`src/rtl/rv32i_control_fsm_if.sv`:
```
// Shared memory-port bundle between the control sequencer and the memory.
//   master (sequencer): drives mem_req, mem_we, mem_addr_sel, mem_wstrb; samples mem_ready
//   slave  (memory)   : samples the request fields; drives mem_ready
interface rv32i_control_fsm_if;
    logic       mem_req;
    logic       mem_we;
    logic       mem_addr_sel;
    logic [3:0] mem_wstrb;
    logic       mem_ready;

    modport master (
        output mem_req,
        output mem_we,
        output mem_addr_sel,
        output mem_wstrb,
        input  mem_ready
    );

    modport slave (
        input  mem_req,
        input  mem_we,
        input  mem_addr_sel,
        input  mem_wstrb,
        output mem_ready
    );
endinterface

```
`src/rtl/rv32i_control_fsm.sv`:
```
// Multi-cycle control sequencer for a von Neumann RV32I core.
// Steps each instruction through FETCH, DECODE, EXECUTE, MEM and WB, arbitrates
// the single shared memory port, drives all datapath selects/enables, traps on
// illegal opcodes, misaligned loads/stores and memory timeouts, and counts
// retired instructions.
// Ports:
//   clk, reset            clock; asynchronous active-high reset
//   opCode/funct3/rg_we/rd_addr   decoder fields of the current IR
//   branch_taken, addr_lo ALU compare result and low address bits
//   mem                   shared memory port (master side)
//   ir_we, pc_we, pc_sel, alu_a_sel, alu_b_sel, rf_we, rf_wsel  datapath controls
//   illegal, halted, retired, state   status / debug
module rv32i_control_fsm #(
    parameter int unsigned MEM_TIMEOUT = 255
) (
    input  logic                       clk,
    input  logic                       reset,
    input  logic [6:0]                 opCode,
    input  logic [2:0]                 funct3,
    input  logic                       rg_we,
    input  logic [4:0]                 rd_addr,
    input  logic                       branch_taken,
    input  logic [1:0]                 addr_lo,
    rv32i_control_fsm_if.master        mem,
    output logic                       ir_we,
    output logic                       pc_we,
    output logic [1:0]                 pc_sel,
    output logic                       alu_a_sel,
    output logic                       alu_b_sel,
    output logic                       rf_we,
    output logic [1:0]                 rf_wsel,
    output logic                       illegal,
    output logic                       halted,
    output logic [31:0]                retired,
    output logic [2:0]                 state
);

    typedef enum logic [2:0] {
        FETCH   = 3'd0,
        DECODE  = 3'd1,
        EXECUTE = 3'd2,
        MEM     = 3'd3,
        WB      = 3'd4,
        TRAP    = 3'd5
    } state_t;

    localparam logic [6:0] OP_LUI    = 7'b0110111;
    localparam logic [6:0] OP_AUIPC  = 7'b0010111;
    localparam logic [6:0] OP_JAL    = 7'b1101111;
    localparam logic [6:0] OP_JALR   = 7'b1100111;
    localparam logic [6:0] OP_BRANCH = 7'b1100011;
    localparam logic [6:0] OP_LOAD   = 7'b0000011;
    localparam logic [6:0] OP_STORE  = 7'b0100011;
    localparam logic [6:0] OP_IMM    = 7'b0010011;
    localparam logic [6:0] OP_REG    = 7'b0110011;
    localparam logic [6:0] OP_FENCE  = 7'b0001111;
    localparam logic [6:0] OP_SYSTEM = 7'b1110011;

    state_t     state_q;
    state_t     state_d;
    logic [7:0] wait_cnt;

    logic is_lui, is_auipc, is_jal, is_jalr, is_branch, is_load, is_store;
    logic is_imm, is_reg, is_nop, known_op, misaligned, timeout_hit;
    logic [3:0] store_strb;
    logic [1:0] wb_pc_sel;
    logic [1:0] wb_rf_wsel;
    logic       req;

    assign is_lui    = (opCode == OP_LUI);
    assign is_auipc  = (opCode == OP_AUIPC);
    assign is_jal    = (opCode == OP_JAL);
    assign is_jalr   = (opCode == OP_JALR);
    assign is_branch = (opCode == OP_BRANCH);
    assign is_load   = (opCode == OP_LOAD);
    assign is_store  = (opCode == OP_STORE);
    assign is_imm    = (opCode == OP_IMM);
    assign is_reg    = (opCode == OP_REG);
    assign is_nop    = (opCode == OP_FENCE) || (opCode == OP_SYSTEM);
    assign known_op  = is_lui | is_auipc | is_jal | is_jalr | is_branch | is_load
                     | is_store | is_imm | is_reg | is_nop;

    // funct3[1:0]: 00 byte, 01 halfword, 1x word
    assign misaligned = ((funct3[1:0] == 2'b01) && addr_lo[0])
                      || (funct3[1] && (addr_lo != 2'b00));

    // Final state of a wait: the access still failing on the MEM_TIMEOUT-th cycle
    assign timeout_hit = (wait_cnt == 8'(MEM_TIMEOUT - 1));

    always_comb begin
        case (funct3[1:0])
            2'b00:   store_strb = 4'b0001 << addr_lo;
            2'b01:   store_strb = 4'b0011 << addr_lo;
            default: store_strb = 4'b1111;
        endcase
        wb_pc_sel  = is_jal ? 2'd1 : (is_jalr ? 2'd2 : 2'd0);
        wb_rf_wsel = is_lui ? 2'd3 : ((is_jal | is_jalr) ? 2'd2 : (is_load ? 2'd1 : 2'd0));
    end

    // Outputs: purely combinational from state and inputs, forced to 0 in reset
    always_comb begin
        req              = 1'b0;
        mem.mem_we       = 1'b0;
        mem.mem_addr_sel = 1'b0;
        mem.mem_wstrb    = '0;
        ir_we            = 1'b0;
        pc_we            = 1'b0;
        pc_sel           = 2'd0;
        alu_a_sel        = 1'b0;
        alu_b_sel        = 1'b0;
        rf_we            = 1'b0;
        rf_wsel          = 2'd0;
        halted           = 1'b0;
        if (!reset) begin
            case (state_q)
                FETCH: begin
                    req   = 1'b1;
                    ir_we = mem.mem_ready;
                end
                EXECUTE: begin
                    alu_a_sel = is_auipc;
                    alu_b_sel = is_lui | is_auipc | is_imm | is_load | is_store | is_jalr;
                    if (is_branch) begin
                        pc_we  = 1'b1;
                        pc_sel = branch_taken ? 2'd1 : 2'd0;
                    end else if (is_nop) begin
                        pc_we = 1'b1;
                    end
                end
                MEM: begin
                    req              = 1'b1;
                    mem.mem_addr_sel = 1'b1;
                    alu_b_sel        = 1'b1;
                    if (is_store) begin
                        mem.mem_we    = 1'b1;
                        mem.mem_wstrb = store_strb;
                        pc_we         = mem.mem_ready;
                    end
                end
                WB: begin
                    alu_a_sel = is_auipc;
                    alu_b_sel = is_lui | is_auipc | is_imm | is_jalr;
                    rf_we     = rg_we && (rd_addr != 5'd0);
                    rf_wsel   = wb_rf_wsel;
                    pc_we     = 1'b1;
                    pc_sel    = wb_pc_sel;
                end
                TRAP:    halted = 1'b1;
                default: ;
            endcase
        end
    end

    assign mem.mem_req = req;
    assign state       = state_q;

    always_comb begin
        state_d = state_q;
        case (state_q)
            FETCH:   state_d = mem.mem_ready ? DECODE : (timeout_hit ? TRAP : FETCH);
            DECODE:  state_d = known_op ? EXECUTE : TRAP;
            EXECUTE: begin
                if (is_branch || is_nop)
                    state_d = FETCH;
                else if (is_load || is_store)
                    state_d = misaligned ? TRAP : MEM;
                else if (is_lui || is_auipc || is_jal || is_jalr || is_imm || is_reg)
                    state_d = WB;
                else
                    state_d = TRAP;
            end
            MEM: begin
                if (mem.mem_ready)
                    state_d = is_store ? FETCH : WB;
                else if (timeout_hit)
                    state_d = TRAP;
            end
            WB:      state_d = FETCH;
            default: state_d = TRAP;
        endcase
    end

    always_ff @(posedge clk or posedge reset) begin
        if (reset) begin
            state_q  <= FETCH;
            wait_cnt <= '0;
            retired  <= '0;
            illegal  <= 1'b0;
        end else begin
            state_q <= state_d;
            if (state_d == TRAP)
                illegal <= 1'b1;
            // Counter clears whenever no request is stalled, so every FETCH/MEM entry starts at 0
            if (req && !mem.mem_ready)
                wait_cnt <= wait_cnt + 8'd1;
            else
                wait_cnt <= '0;
            if (pc_we)
                retired <= retired + 32'd1;
        end
    end

endmodule
```
`src/flat_wrapper.sv`:
```
// flat-port wrapper written by rule: the top's interface ports become plain ports
module rv32i_control_fsm_flat 
#(
    parameter int unsigned MEM_TIMEOUT = 255
)
  (clk, reset, opCode, funct3, rg_we, rd_addr, branch_taken, addr_lo, ir_we, pc_we, pc_sel, alu_a_sel, alu_b_sel, rf_we, rf_wsel, illegal, halted, retired, state, mem_mem_req, mem_mem_we, mem_mem_addr_sel, mem_mem_wstrb, mem_mem_ready);
  rv32i_control_fsm_if mem_i ();
  input  logic clk;
  input  logic reset;
  input  logic [6:0] opCode;
  input  logic [2:0] funct3;
  input  logic rg_we;
  input  logic [4:0] rd_addr;
  input  logic branch_taken;
  input  logic [1:0] addr_lo;
  output logic ir_we;
  output logic pc_we;
  output logic [1:0] pc_sel;
  output logic alu_a_sel;
  output logic alu_b_sel;
  output logic rf_we;
  output logic [1:0] rf_wsel;
  output logic illegal;
  output logic halted;
  output logic [31:0] retired;
  output logic [2:0] state;
  output wire logic [$bits(mem_i.mem_req)-1:0] mem_mem_req;
  output wire logic [$bits(mem_i.mem_we)-1:0] mem_mem_we;
  output wire logic [$bits(mem_i.mem_addr_sel)-1:0] mem_mem_addr_sel;
  output wire logic [$bits(mem_i.mem_wstrb)-1:0] mem_mem_wstrb;
  input wire logic [$bits(mem_i.mem_ready)-1:0] mem_mem_ready;
  assign mem_mem_req = mem_i.mem_req;
  assign mem_mem_we = mem_i.mem_we;
  assign mem_mem_addr_sel = mem_i.mem_addr_sel;
  assign mem_mem_wstrb = mem_i.mem_wstrb;
  assign mem_i.mem_ready = mem_mem_ready;
  rv32i_control_fsm #(.MEM_TIMEOUT(MEM_TIMEOUT)) u_core (.clk(clk), .reset(reset), .opCode(opCode), .funct3(funct3), .rg_we(rg_we), .rd_addr(rd_addr), .branch_taken(branch_taken), .addr_lo(addr_lo), .mem(mem_i), .ir_we(ir_we), .pc_we(pc_we), .pc_sel(pc_sel), .alu_a_sel(alu_a_sel), .alu_b_sel(alu_b_sel), .rf_we(rf_we), .rf_wsel(rf_wsel), .illegal(illegal), .halted(halted), .retired(retired), .state(state));
endmodule
```
`config.mk`:
```
export PLATFORM = ihp-sg13g2
export DESIGN_NAME = rv32i_control_fsm_flat
export DESIGN_NICKNAME = d
export VERILOG_FILES = /design/src/rtl/rv32i_control_fsm_if.sv /design/src/rtl/rv32i_control_fsm.sv /design/src/flat_wrapper.sv
export SDC_FILE = /design/constraint.sdc
export NUM_CORES = 1
export LEC_CHECK = 0
export BUFFER_PORTS_ARGS = -buffer_cell sg13g2_buf_2
export CAP_MARGIN = 20
export CORE_UTILIZATION = 55
export DETAILED_ROUTE_END_ITERATION = 10
export GPL_TIMING_DRIVEN = 0
export PLACE_DENSITY_LB_ADDON = 0.25
export SYNTH_ARGS = -nofsm -noshare
export SYNTH_HDL_FRONTEND = slang
export SYNTH_SLANG_ARGS = --single-unit
```
`constraint.sdc`:
```
create_clock -name clk -period 2.7 [get_ports clk]
set_input_delay 0.405 -clock clk [delete_from_list [all_inputs] [get_ports clk]]
set_output_delay 0.405 -clock clk [all_outputs]
set_load 0.005 [all_outputs]
```
==> metrics.cfg, run 1 <==
[worst_setup_path]
critPathSlowestCell = nor2_1
reg2reg_slack_ns = 0.89
crit_type = reg2out
cp_top_family = simple AND/OR/NAND/NOR gates
cp-start-kind = register
worstRegToRegCells = 8
crit_arrival_ns = 1.52
timing.critical_path.buf_inv = 3
path_depth = 8
critPathCaptureType = output pin
critPathRequiredTime_ns = 2.30
path_cells = buf_2 -> buf_1 -> or2_1 -> nor2_1 -> nand2_1 -> o21ai_1 -> and4_1 -> buf_2
path_common_cell = buf_2
path_max_fanout = 8
cpPeakStageDelay_ns = 0.21

[synth]
yosysTopAreaCell = dfrbpq_1
synthCells = 281
ys_seq_area_frac = 0.4771
synth-simple-area-share = 0.2783
yosys.area_share.xor_xnor = 0.1253
synth_comb_area_leader = simple AND/OR/NAND/NOR gates
synth_area_leaders = dfrbpq_1 48%, xnor2_1 9.3%, nor2_1 5.1%, nand4_1 3.9%, nand3_1 3.8%
synth_area_per_cell_um2 = 16.08
synthesis.nets = 303
ys_types = 27
synth.area.mux_share = 0
netlist_area_um2 = 4518
synth_compound_area_frac = 0.07909
ys_seq_elements = 44
yosysWarningCount = 1
synth_top_area_share = 0.4771

[grt]
grt_pass1_vias = 2352
antenna_found_initial = 0
grt_max_degree = 9
overflow = 0
grt_pass1_wl_um = 14680
track_usage = 0.08258

[finish]
final_common_cell = buf_2
syn_to_final_growth_pct = 21.08
nNetsFinal = 406
diodes = 0
final_cell_mix = 79 x buf_2, 44 x dfrbpq_1, 32 x nor2_1
drive_gt1_frac = 0.2358

[drt]
vias_per_cell = 5.972
drt_iter0_drc = 138
finalWirelength_um = 9093
routedWlPerCell_um = 23.56
wl_metal2_um = 4767
vias = 2305
ant_nets = 0
dr_wl_metal3_um = 4058
drtPass1Iterations = 4
drc_errors = 0
wl_metal4_um = 267

[sta]
post-route-min-period_ns = 1.926
tns_ns = 0
finalSetupViolations = 0
fmax_ghz = 0.5192
timing.final.crit_share = 0.7133
hold_viol_final = 0
slew_viol_final = 0
skew_ns = 0.004867
rsz0062_at_grt = no
drv_fanout = 0
relSlewSlack = 0.8712
tightest_slew_ns = 0.3230

[placed_design]
hpwl_um = 7159
numPortBuffers = 73
globalplace.congestion = 0.5882

[die]
n_tap_cell = 0
floorplan.initialDensity = 0.5759
pin_count = 75
core_area_um2 = 7845
die_y_um = 125.6
placementRows = 23
die_area_um2 = 15780
die_w_um = 125.6

[outcome]
status = finished clean

[power_and_ir_drop]
pwr-share-comb = 0.167
sw_frac_of_total = 0.2170
power.switching_mw = 0.3237
p_leak_nw = 176.0
p_seq_frac = 0.652
internal_power_mw = 1.168
total_power_mw = 1.492
ir_drop_mv = 2.326
clockPowerShare = 0.181
powerDensity_nw_per_um2 = 272.7

[clock_network]
cts_buffers = 9
hold_buffers = 0
clkLatencyLatePin_ns = 0.23
path_clk_slew_ns = 0.05
cts_setup_buffers = 0
clockRootBuffer = buf_4
h-tree-depth = 3
cts_resized = 0
cts_tree = done
clockBufferDepth = 2
cts.sinks = 44

[worst_hold_path]
holdCritPathClass = reg2reg
hold-path-cell-count = 1

[flow_run]
drv_cap = 0

==> registers in the layout, indices dropped and copies added, names as in the netlist <==
register	count
u_core.illegal	1
u_core.state	3
u_core.retired	32
u_core.wait_cnt	8
==> per-stage QoR <==
stage | worst slack [ns] | utilization | hold slack (ns) | instance area [um^2] | std cells
after detailed placement | 0.7591 | 0.6778 | 0.2745 | 5318 | 373
final | 0.7740 | 0.6973 | 0.2824 | 5470 | 386
after CTS | 0.7827 | 0.6973 | 0.2874 | 5470 | 386
after global placement | 0.7726 | 0.6603 | 0.2701 | 5180 | 354
after floorplan | 1.205 | - | 0.2680 | 4518 | 281
after global routing | 0.6091 | 0.6973 | 0.2968 | 5470 | 386
==> power groups by stage <==
| stage | Clock, mW | Sequential, mW | Combinational [mW] |
|---|---|---|---|
| after global placement | 0 | 0.989 | 0.220 |
| after floorplan | 0 | 0.980 | 0.129 |
| after detailed placement | 0 | 0.984 | 0.248 |
| final | 0.270 | 0.972 | 0.250 |
| after CTS | 0.278 | 0.972 | 0.250 |
| after global routing | 0.304 | 0.976 | 0.280 |
==> final cells by class <==
class                           count  area (um^2)
Clock buffer                        9        130.6
Timing Repair Buffer               92        800.2
Inverter                           15        81.65
Fill cell                         393         2375
Clock inverter                      4        21.77
Multi-Input combinational cell    212         2181
Sequential cell                    44         2156
Buffer                             10        99.79
==> cells by family after synthesis <==
kind of cell / Yosys count
simple gates: 136
flops: 44
xor+xnor: 39
compound gates: 37
buf+inv: 25
==> synthesized netlist by cell type (all sizes together) <==
cell type  instances
dfrbpq            44
nor2              32
xnor2             29
nand3             19
a21oi             18
nand2             16
nand4             16
inv               15
nor3              14
o21ai             12
buf               10
xor2              10
and2               7
nand2b             7
and4               6
and3               5
nor4               5
nor2b              4
or2                4
a21o               3
a22oi              3
a221oi             1
nand3b             1
==> routing by layer <==
layer	share of wire	GRT usage
Metal3	0.45	0.1286
Metal4	0.029	0.0006037
Metal2	0.52	0.2113
Metal5	0	0
==> final timing paths <==
path                                                start                             end
setup / recovery                u_core.state[0]$_DFF_PP0_                       pc_sel[0]
hold / removal             u_core.retired[31]$_DFFE_PP0P_  u_core.retired[31]$_DFFE_PP0P_
setup reg to reg            u_core.retired[1]$_DFFE_PP0P_  u_core.retired[26]$_DFFE_PP0P_
hold reg to reg            u_core.retired[31]$_DFFE_PP0P_  u_core.retired[31]$_DFFE_PP0P_
max in group asynchronous                           reset    u_core.wait_cnt[0]$_DFF_PP0_
min in group asynchronous                           reset       u_core.state[1]$_DFF_PP0_
==> worst register-to-register path, stage delays in order (launching register included) <==
cell,delay [ns]
dfrbpq_1,0.23
and2_1,0.15
nand4_1,0.32
nor3_2,0.18
and4_1,0.25
buf_8,0.10
buf_1,0.16
nand4_1,0.18
xnor2_1,0.13
Power figures use the tool's default switching activity.
==> inputs of run 2 (changes only) <==
Settings changed: ABC_AREA set to 1, CORE_UTILIZATION 55 to 48.
Clock period 2.7 ns to 1.7 ns, I/O delays scaled along.
==> run 2 against run 1 <==
Compared with the run above:
- global-route usage down 1.1 points
- cell area down 2.6%
- clock skew up 0.0031 ns
- non-clock buffer count down 17
- clock power up 59%
- sequential share of layout area up 1.0 points
- critical path type unchanged
==> metrics.cfg, run 2 <==
[outcome]
status = finished clean

[worst_setup_path]
path_max_fanout = 6  ; -2
r2r-end = u_core.retired[15]$_DFFE_PP0P_
crit_start = u_core.state[2]$_DFF_PP0_
critPathSlowestCell = dfrbpq_1
endpoint = pc_we
path_cells = inv_1 -> nand3_1 -> nor2_2 -> nand2_1 -> nand2_1 -> inv_1 -> nand2_2 -> buf_1 -> buf_2
worstRegToRegCells = 10  ; +2
crit_type = reg2out
crit_arrival_ns = 1.30  ; -0.22 ns
timing.rr.start = u_core.state[2]$_DFF_PP0_
critPathCaptureType = output pin
critPathRequiredTime_ns = 1.44  ; -0.86 ns
cp-start-kind = register
cpPeakStageDelay_ns = 0.23  ; +0.02 ns
reg2reg_slack_ns = 0.20  ; -0.69 ns

[grt]
overflow = 0  ; unchanged
grt_pass1_wl_um = 13850  ; -5.6%
grt_pass1_vias = 2223  ; -5.5%
track_usage = 0.07150  ; -0.01109
grt_max_degree = 9  ; unchanged
antenna_found_initial = 0  ; unchanged

[placed_design]
numPortBuffers = 73  ; unchanged
placed_cells = 391  ; +4.8%
globalplace.congestion = 0.4961  ; -16%
hpwl_um = 7086  ; -1.0%

[synth]
synth_area_leaders = dfrbpq_1 49%, nand2_1 8.7%, inv_1 6.4%, xnor2_1 6.3%, nor2_1 5.4%
synth_top_area_share = 0.4893  ; +0.01217
synthesis.nets = 331  ; +9.2%
synth_area_per_cell_um2 = 14.26  ; -11%
ys_seq_area_frac = 0.4893  ; +0.01217
ys_seq_elements = 44  ; unchanged
synth_ff_type = dfrbpq_1
ys_types = 23  ; -15%
synthCells = 309  ; +10%
yosysWarningCount = 1  ; unchanged
yosysTopAreaCell = dfrbpq_1
netlist_top_cells_count = 53 x nand2_1, 52 x inv_1, 44 x dfrbpq_1
netlist_area_um2 = 4405  ; -2.5%
yosysMostFrequentCell = nand2_1

[clock_network]
clockBufferDepth = 2  ; unchanged
path_clk_slew_ns = 0.05  ; about the same
clockRootBuffer = buf_4
cts_tree = done
hold_buffers = 0  ; unchanged
clkLatencyLatePin_ns = 0.23  ; about the same
cts_buffers = 9  ; unchanged
cts.sinks = 44  ; unchanged
h-tree-depth = 3  ; unchanged

[sta]
drv_fanout = 0  ; unchanged
post-route-min-period_ns = 1.551
timing.final.crit_share = 0.9125
fmax_ghz = 0.6446
rsz0062_at_grt = no
tns_ns = 0  ; unchanged
relSlewSlack = 0.8739  ; +0.002748
tightest_slew_ns = 0.3161  ; -0.006891 ns
finalSetupViolations = 0  ; unchanged
hold_viol_final = 0  ; unchanged
slew_viol_final = 0  ; unchanged
hold_ws_ns = 0.2915  ; +0.009110 ns
skew_ns = 0.008012  ; +0.003145 ns

[drt]
drt_iter0_drc = 157  ; +14%
routedWlPerCell_um = 21.19  ; -10%
drc_errors = 0  ; unchanged
drtPass1Iterations = 4  ; unchanged
vias_per_cell = 5.320  ; -11%
finalWirelength_um = 8602  ; -5.4%
ant_nets = 0  ; unchanged
vias = 2160  ; -6.3%

[die]
die_area_um2 = 17110  ; +8.4%
pin_count = 75  ; unchanged
floorplan.initialDensity = 0.5084  ; -0.06748
placementRows = 24  ; +4.3%
die_y_um = 130.8  ; +4.1%
die_w_um = 130.8  ; +4.1%
n_tap_cell = 0  ; unchanged
core_area_um2 = 8666  ; +10%

[power_and_ir_drop]
p_leak_nw = 230.4  ; +31%
clockPowerShare = 0.183  ; +0.002
ir_drop_mv = 5.373  ; +130%
sw_frac_of_total = 0.2110  ; -0.005918
powerDensity_nw_per_um2 = 439.4  ; +61%
internal_power_mw = 1.848  ; +58%
p_seq_frac = 0.666  ; +0.014
total_power_mw = 2.342  ; +57%
power.switching_mw = 0.4943  ; +53%
pwr-share-comb = 0.151  ; -0.016

[finish]
final_cell_mix = 73 x buf_2, 55 x inv_1, 52 x nand2_1
final_common_cell = buf_2
largest_register_ffs = 32  ; unchanged
diodes = 0  ; unchanged
final_cell_count_no_fill = 406  ; +5.2%
drive_gt1_frac = 0.2315  ; -0.004224
nFillCells = 481  ; +22%
final_util = 0.6152  ; -0.08211
syn_to_final_growth_pct = 21.01  ; about the same
nNetsFinal = 426  ; +4.9%
regMostFlops = u_core.retired

[worst_hold_path]
holdCritPathClass = reg2reg
hold-path-cell-count = 1  ; unchanged

[flow_run]
drv_cap = 0  ; unchanged

==> run 2: cell types whose count changed after synthesis, moves of 4 or more <==
cell     delta
and2_1      -6
o21ai_1     -6
and3_1      -5
xnor2_1    -10
nand4_1     -9
nand2_1    +37
nor2b_1     +4
inv_1      +37
nor3_1     +11
buf_2       -6
xor2_1      -4
and4_1      -6
==> run 2: through the flow <==
stage | setup WS, ns | cell area, um^2
after floorplan | 0.1437 | 4407
after global placement | -0.2996 | 5069
after detailed placement | -0.2324 | 5135
after CTS | 0.04547 | 5289
after global routing | 0.001523 | 5331
final | 0.1487 | 5331
==> run 2: critical path, delay by kind of cell (launching register included) <==
kind | cells | cell delay, ns
buffers and inverters | 4 | 0.39
DFF | 1 | 0.23
and+or+nand+nor | 5 | 0.45
==> run 2: kinds of logic (layout without fill, tap and decap cells) <==
kind of cell | after synthesis | count (layout) | share of synthesized area
simple gates | 158 | 158 | 0.3007
buf+inv | 53 | 150 | 0.06590
flops | 44 | 44 | 0.4893
compound gates | 29 | 29 | 0.06178
xor+xnor | 25 | 25 | 0.08237
==> run 2: metal layers <==
layer / vias up / share of wire / wire length [um] / track usage
Metal1: 1212 / - / - / -
Metal2: 914 / 0.59 / 5074 / 0.1985
Metal3: 34 / 0.39 / 3356 / 0.1005
Metal4: 0 / 0.020 / 170 / 0
Metal5: - / 0 / 0 / 0
==> run 2: layout make-up <==
cell class	instances	area (um^2)	area share
Sequential cell	44	2156	0.4044
Multi-Input combinational cell	212	1981	0.3717
Timing Repair Buffer	84	749.3	0.1406
Inverter	52	284.9	0.05344
Clock buffer	9	130.6	0.02451
Clock inverter	4	21.77	0.004084
Buffer	1	7.258	0.001361
==> run 2: worst min path at each step <==
stage | slack (ns) | end | start
finish | 0.29 | u_core.retired[15]$_DFFE_PP0P_ | u_core.retired[15]$_DFFE_PP0P_
global route | 0.31 | u_core.retired[15]$_DFFE_PP0P_ | u_core.retired[15]$_DFFE_PP0P_
CTS | 0.30 | u_core.wait_cnt[0]$_DFF_PP0_ | u_core.wait_cnt[0]$_DFF_PP0_
detailed placement | 0.28 | u_core.retired[15]$_DFFE_PP0P_ | u_core.retired[15]$_DFFE_PP0P_
global placement | 0.27 | u_core.wait_cnt[6]$_DFF_PP0_ | u_core.wait_cnt[6]$_DFF_PP0_
floorplan | 0.26 | u_core.wait_cnt[6]$_DFF_PP0_ | u_core.wait_cnt[6]$_DFF_PP0_
==> run 2: timing repair <==
item                                    in CTS  in global routing
endpoints found under the setup margin       1                 13
gates resized for setup                      1                  5
pin swaps                                    0                  3
setup buffers                                0                  3
==> run 2: power by group through the flow <==
stage | clock network, mW | registers (mW) | logic (mW)
floorplan | 0 | 1.57 | 0.187
global placement | 0 | 1.57 | 0.337
detailed placement | 0 | 1.58 | 0.352
CTS | 0.439 | 1.56 | 0.354
global route | 0.474 | 1.57 | 0.401
finish | 0.428 | 1.56 | 0.355
==> inputs of run 3 (changes only) <==
Settings changed: GPL_TIMING_DRIVEN 0 to unset.
==> run 3 against run 2 <==
Compared with the run above:
- die area is the same
- clock-buffer cell count is the same
- critical path type unchanged
- routed wire length shrank 1.4%
- sequential cell count did not move
- sequential power hardly changed
- largest power group unchanged
- final cell count is 0.25% lower
- combinational power is essentially flat
==> metrics.cfg, run 3 (synthesized netlist as in run 2, its figures left out) <==
[outcome]
status = finished clean

[sta]
hold_ws_ns = 0.2863  ; -0.005248 ns
finalSetupViolations = 0  ; unchanged
slew_viol_final = 0  ; unchanged
tightest_slew_ns = 0.3437  ; +0.02759 ns
skew_ns = 0.004844  ; -0.003168 ns
drv_fanout = 0  ; unchanged
post-route-min-period_ns = 1.561  ; +0.009546 ns
relSlewSlack = 0.8629  ; -0.01100
fmax_ghz = 0.6407  ; -0.61%
hold_viol_final = 0  ; unchanged
timing.final.crit_share = 0.9181  ; +0.005615

[clock_network]
clkLatencyLatePin_ns = 0.23  ; about the same
h-tree-depth = 3  ; unchanged
cts_tree = done
cts_buffers = 9  ; unchanged
hold_buffers = 0  ; unchanged
clockRootBuffer = buf_4
clockBufferDepth = 2  ; unchanged
cts.sinks = 44  ; unchanged
path_clk_slew_ns = 0.04  ; about the same

[die]
die_y_um = 130.8  ; unchanged
floorplan.initialDensity = 0.5084  ; unchanged
n_tap_cell = 0  ; unchanged
core_area_um2 = 8666  ; unchanged
die_w_um = 130.8  ; unchanged
pin_count = 75  ; unchanged
placementRows = 24  ; unchanged
die_area_um2 = 17110  ; unchanged

[finish]
largest_register_ffs = 32  ; unchanged
final_cell_mix = 73 x buf_2, 54 x inv_1, 52 x nand2_1
final_common_cell = buf_2
diodes = 0  ; unchanged
regMostFlops = u_core.retired
nNetsFinal = 425  ; -0.23%
postLayoutCellArea_um2 = 5331  ; unchanged
syn_to_final_growth_pct = 21.01  ; unchanged
drive_gt1_frac = 0.2395  ; +0.007979

[placed_design]
dpl_cell_area_um2 = 5127  ; -0.14%
globalplace.congestion = 0.4910  ; -1.0%
numPortBuffers = 73  ; unchanged
hpwl_um = 6940  ; -2.1%

[drt]
drt_iter0_drc = 168  ; +7.0%
routedWlPerCell_um = 20.94  ; -1.2%
vias_per_cell = 5.383  ; +1.2%
finalWirelength_um = 8482  ; -1.4%
ant_nets = 0  ; unchanged
drc_errors = 0  ; unchanged
vias = 2180  ; +0.93%
drtPass1Iterations = 4  ; unchanged

[power_and_ir_drop]
ir_drop_mv = 6.091  ; +13%
p_leak_nw = 228.1  ; -0.97%
total_power_mw = 2.336  ; -0.27%
powerDensity_nw_per_um2 = 438.2  ; -0.27%

[worst_hold_path]
holdCritPathClass = reg2reg

[worst_setup_path]
path_max_fanout = 8  ; +2
crit_arrival_ns = 1.31  ; about the same
crit_type = reg2out
critPathRequiredTime_ns = 1.44  ; about the same
critPathCaptureType = output pin
cp-start-kind = register

[grt]
grt_max_degree = 9  ; unchanged
overflow = 0  ; unchanged
antenna_found_initial = 0  ; unchanged
grt_pass1_wl_um = 13200  ; -4.7%
grt_pass1_vias = 2184  ; -1.8%
track_usage = 0.06809  ; -0.003405

[flow_run]
drv_cap = 0  ; unchanged

[run 3: worst max-delay path, stage by stage, from the launching register on]
cell and delay [ns]:
dfrbpq_1 0.23, inv_1 0.11, nand3_1 0.13, nor2_2 0.10
nand2_1 0.07, nand2_1 0.07, inv_1 0.05, nand2_2 0.10
buf_4 0.15, buf_2 0.09
[run 3: cell type report]
cell class / count / area, um^2
fillers: 490 / 3335
flip-flops and latches: 44 / 2157
multi-input cells: 212 / 1985
repair buffers: 84 / 749.3
inverters: 52 / 286.7
clock buffers: 9 / 130.6
clock inverters: 4 / 21.77
[run 3: final timing paths]
kind	start	to	slack (ns)	cells after the start
max in group asynchronous	reset	u_core.retired[15]$_DFFE_PP0P_	0.66	5
worst max-delay path	u_core.state[2]$_DFF_PP0_	pc_we	0.14	9
min in group asynchronous	reset	u_core.wait_cnt[7]$_DFF_PP0_	0.34	2
worst min register to register	u_core.illegal$_DFFE_PP0P_	u_core.illegal$_DFFE_PP0P_	0.29	1
worst max register to register	u_core.retired[0]$_DFFE_PP0P_	u_core.retired[31]$_DFFE_PP0P_	0.22	10
worst min-delay path	u_core.illegal$_DFFE_PP0P_	u_core.illegal$_DFFE_PP0P_	0.29	1
[run 3: power breakdown]
part | total [mW] | internal, mW | switching (mW)
sequential | 1.56 | 1.50 | 0.0546
combinational | 0.355 | 0.144 | 0.211
clock | 0.421 | 0.201 | 0.220
total | 2.34 | 1.85 | 0.485
[run 3: layer usage]
layer	up-vias	track usage	wire [um]	share of wire
Metal4	0	0.001642	197	0.023
Metal2	927	0.1793	4947	0.58
Metal5	-	0	0	0
Metal3	35	0.1017	3337	0.39
Metal1	1218	-	-	-
[run 3: per-stage QoR]
step / utilization / worst slack, ns / cells / TNS (ns)
floorplan: - / 0.1437 / 309 / 0
global placement: 0.5917 / 0.1322 / 390 / 0
detailed placement: 0.5917 / 0.1063 / 390 / 0
CTS: 0.6095 / 0.04030 / 403 / 0
global route: 0.6152 / -0.01595 / 405 / -0.01595
finish: 0.6152 / 0.1392 / 405 / 0
[run 3: repair_timing]
action                                 CTS  global route
pin swaps                                0             3
cloned                                   0             0
setup endpoints to repair                1             5
endpoints found under the hold margin    0             0
resized for setup                        1             8
setup buffers                            0             2
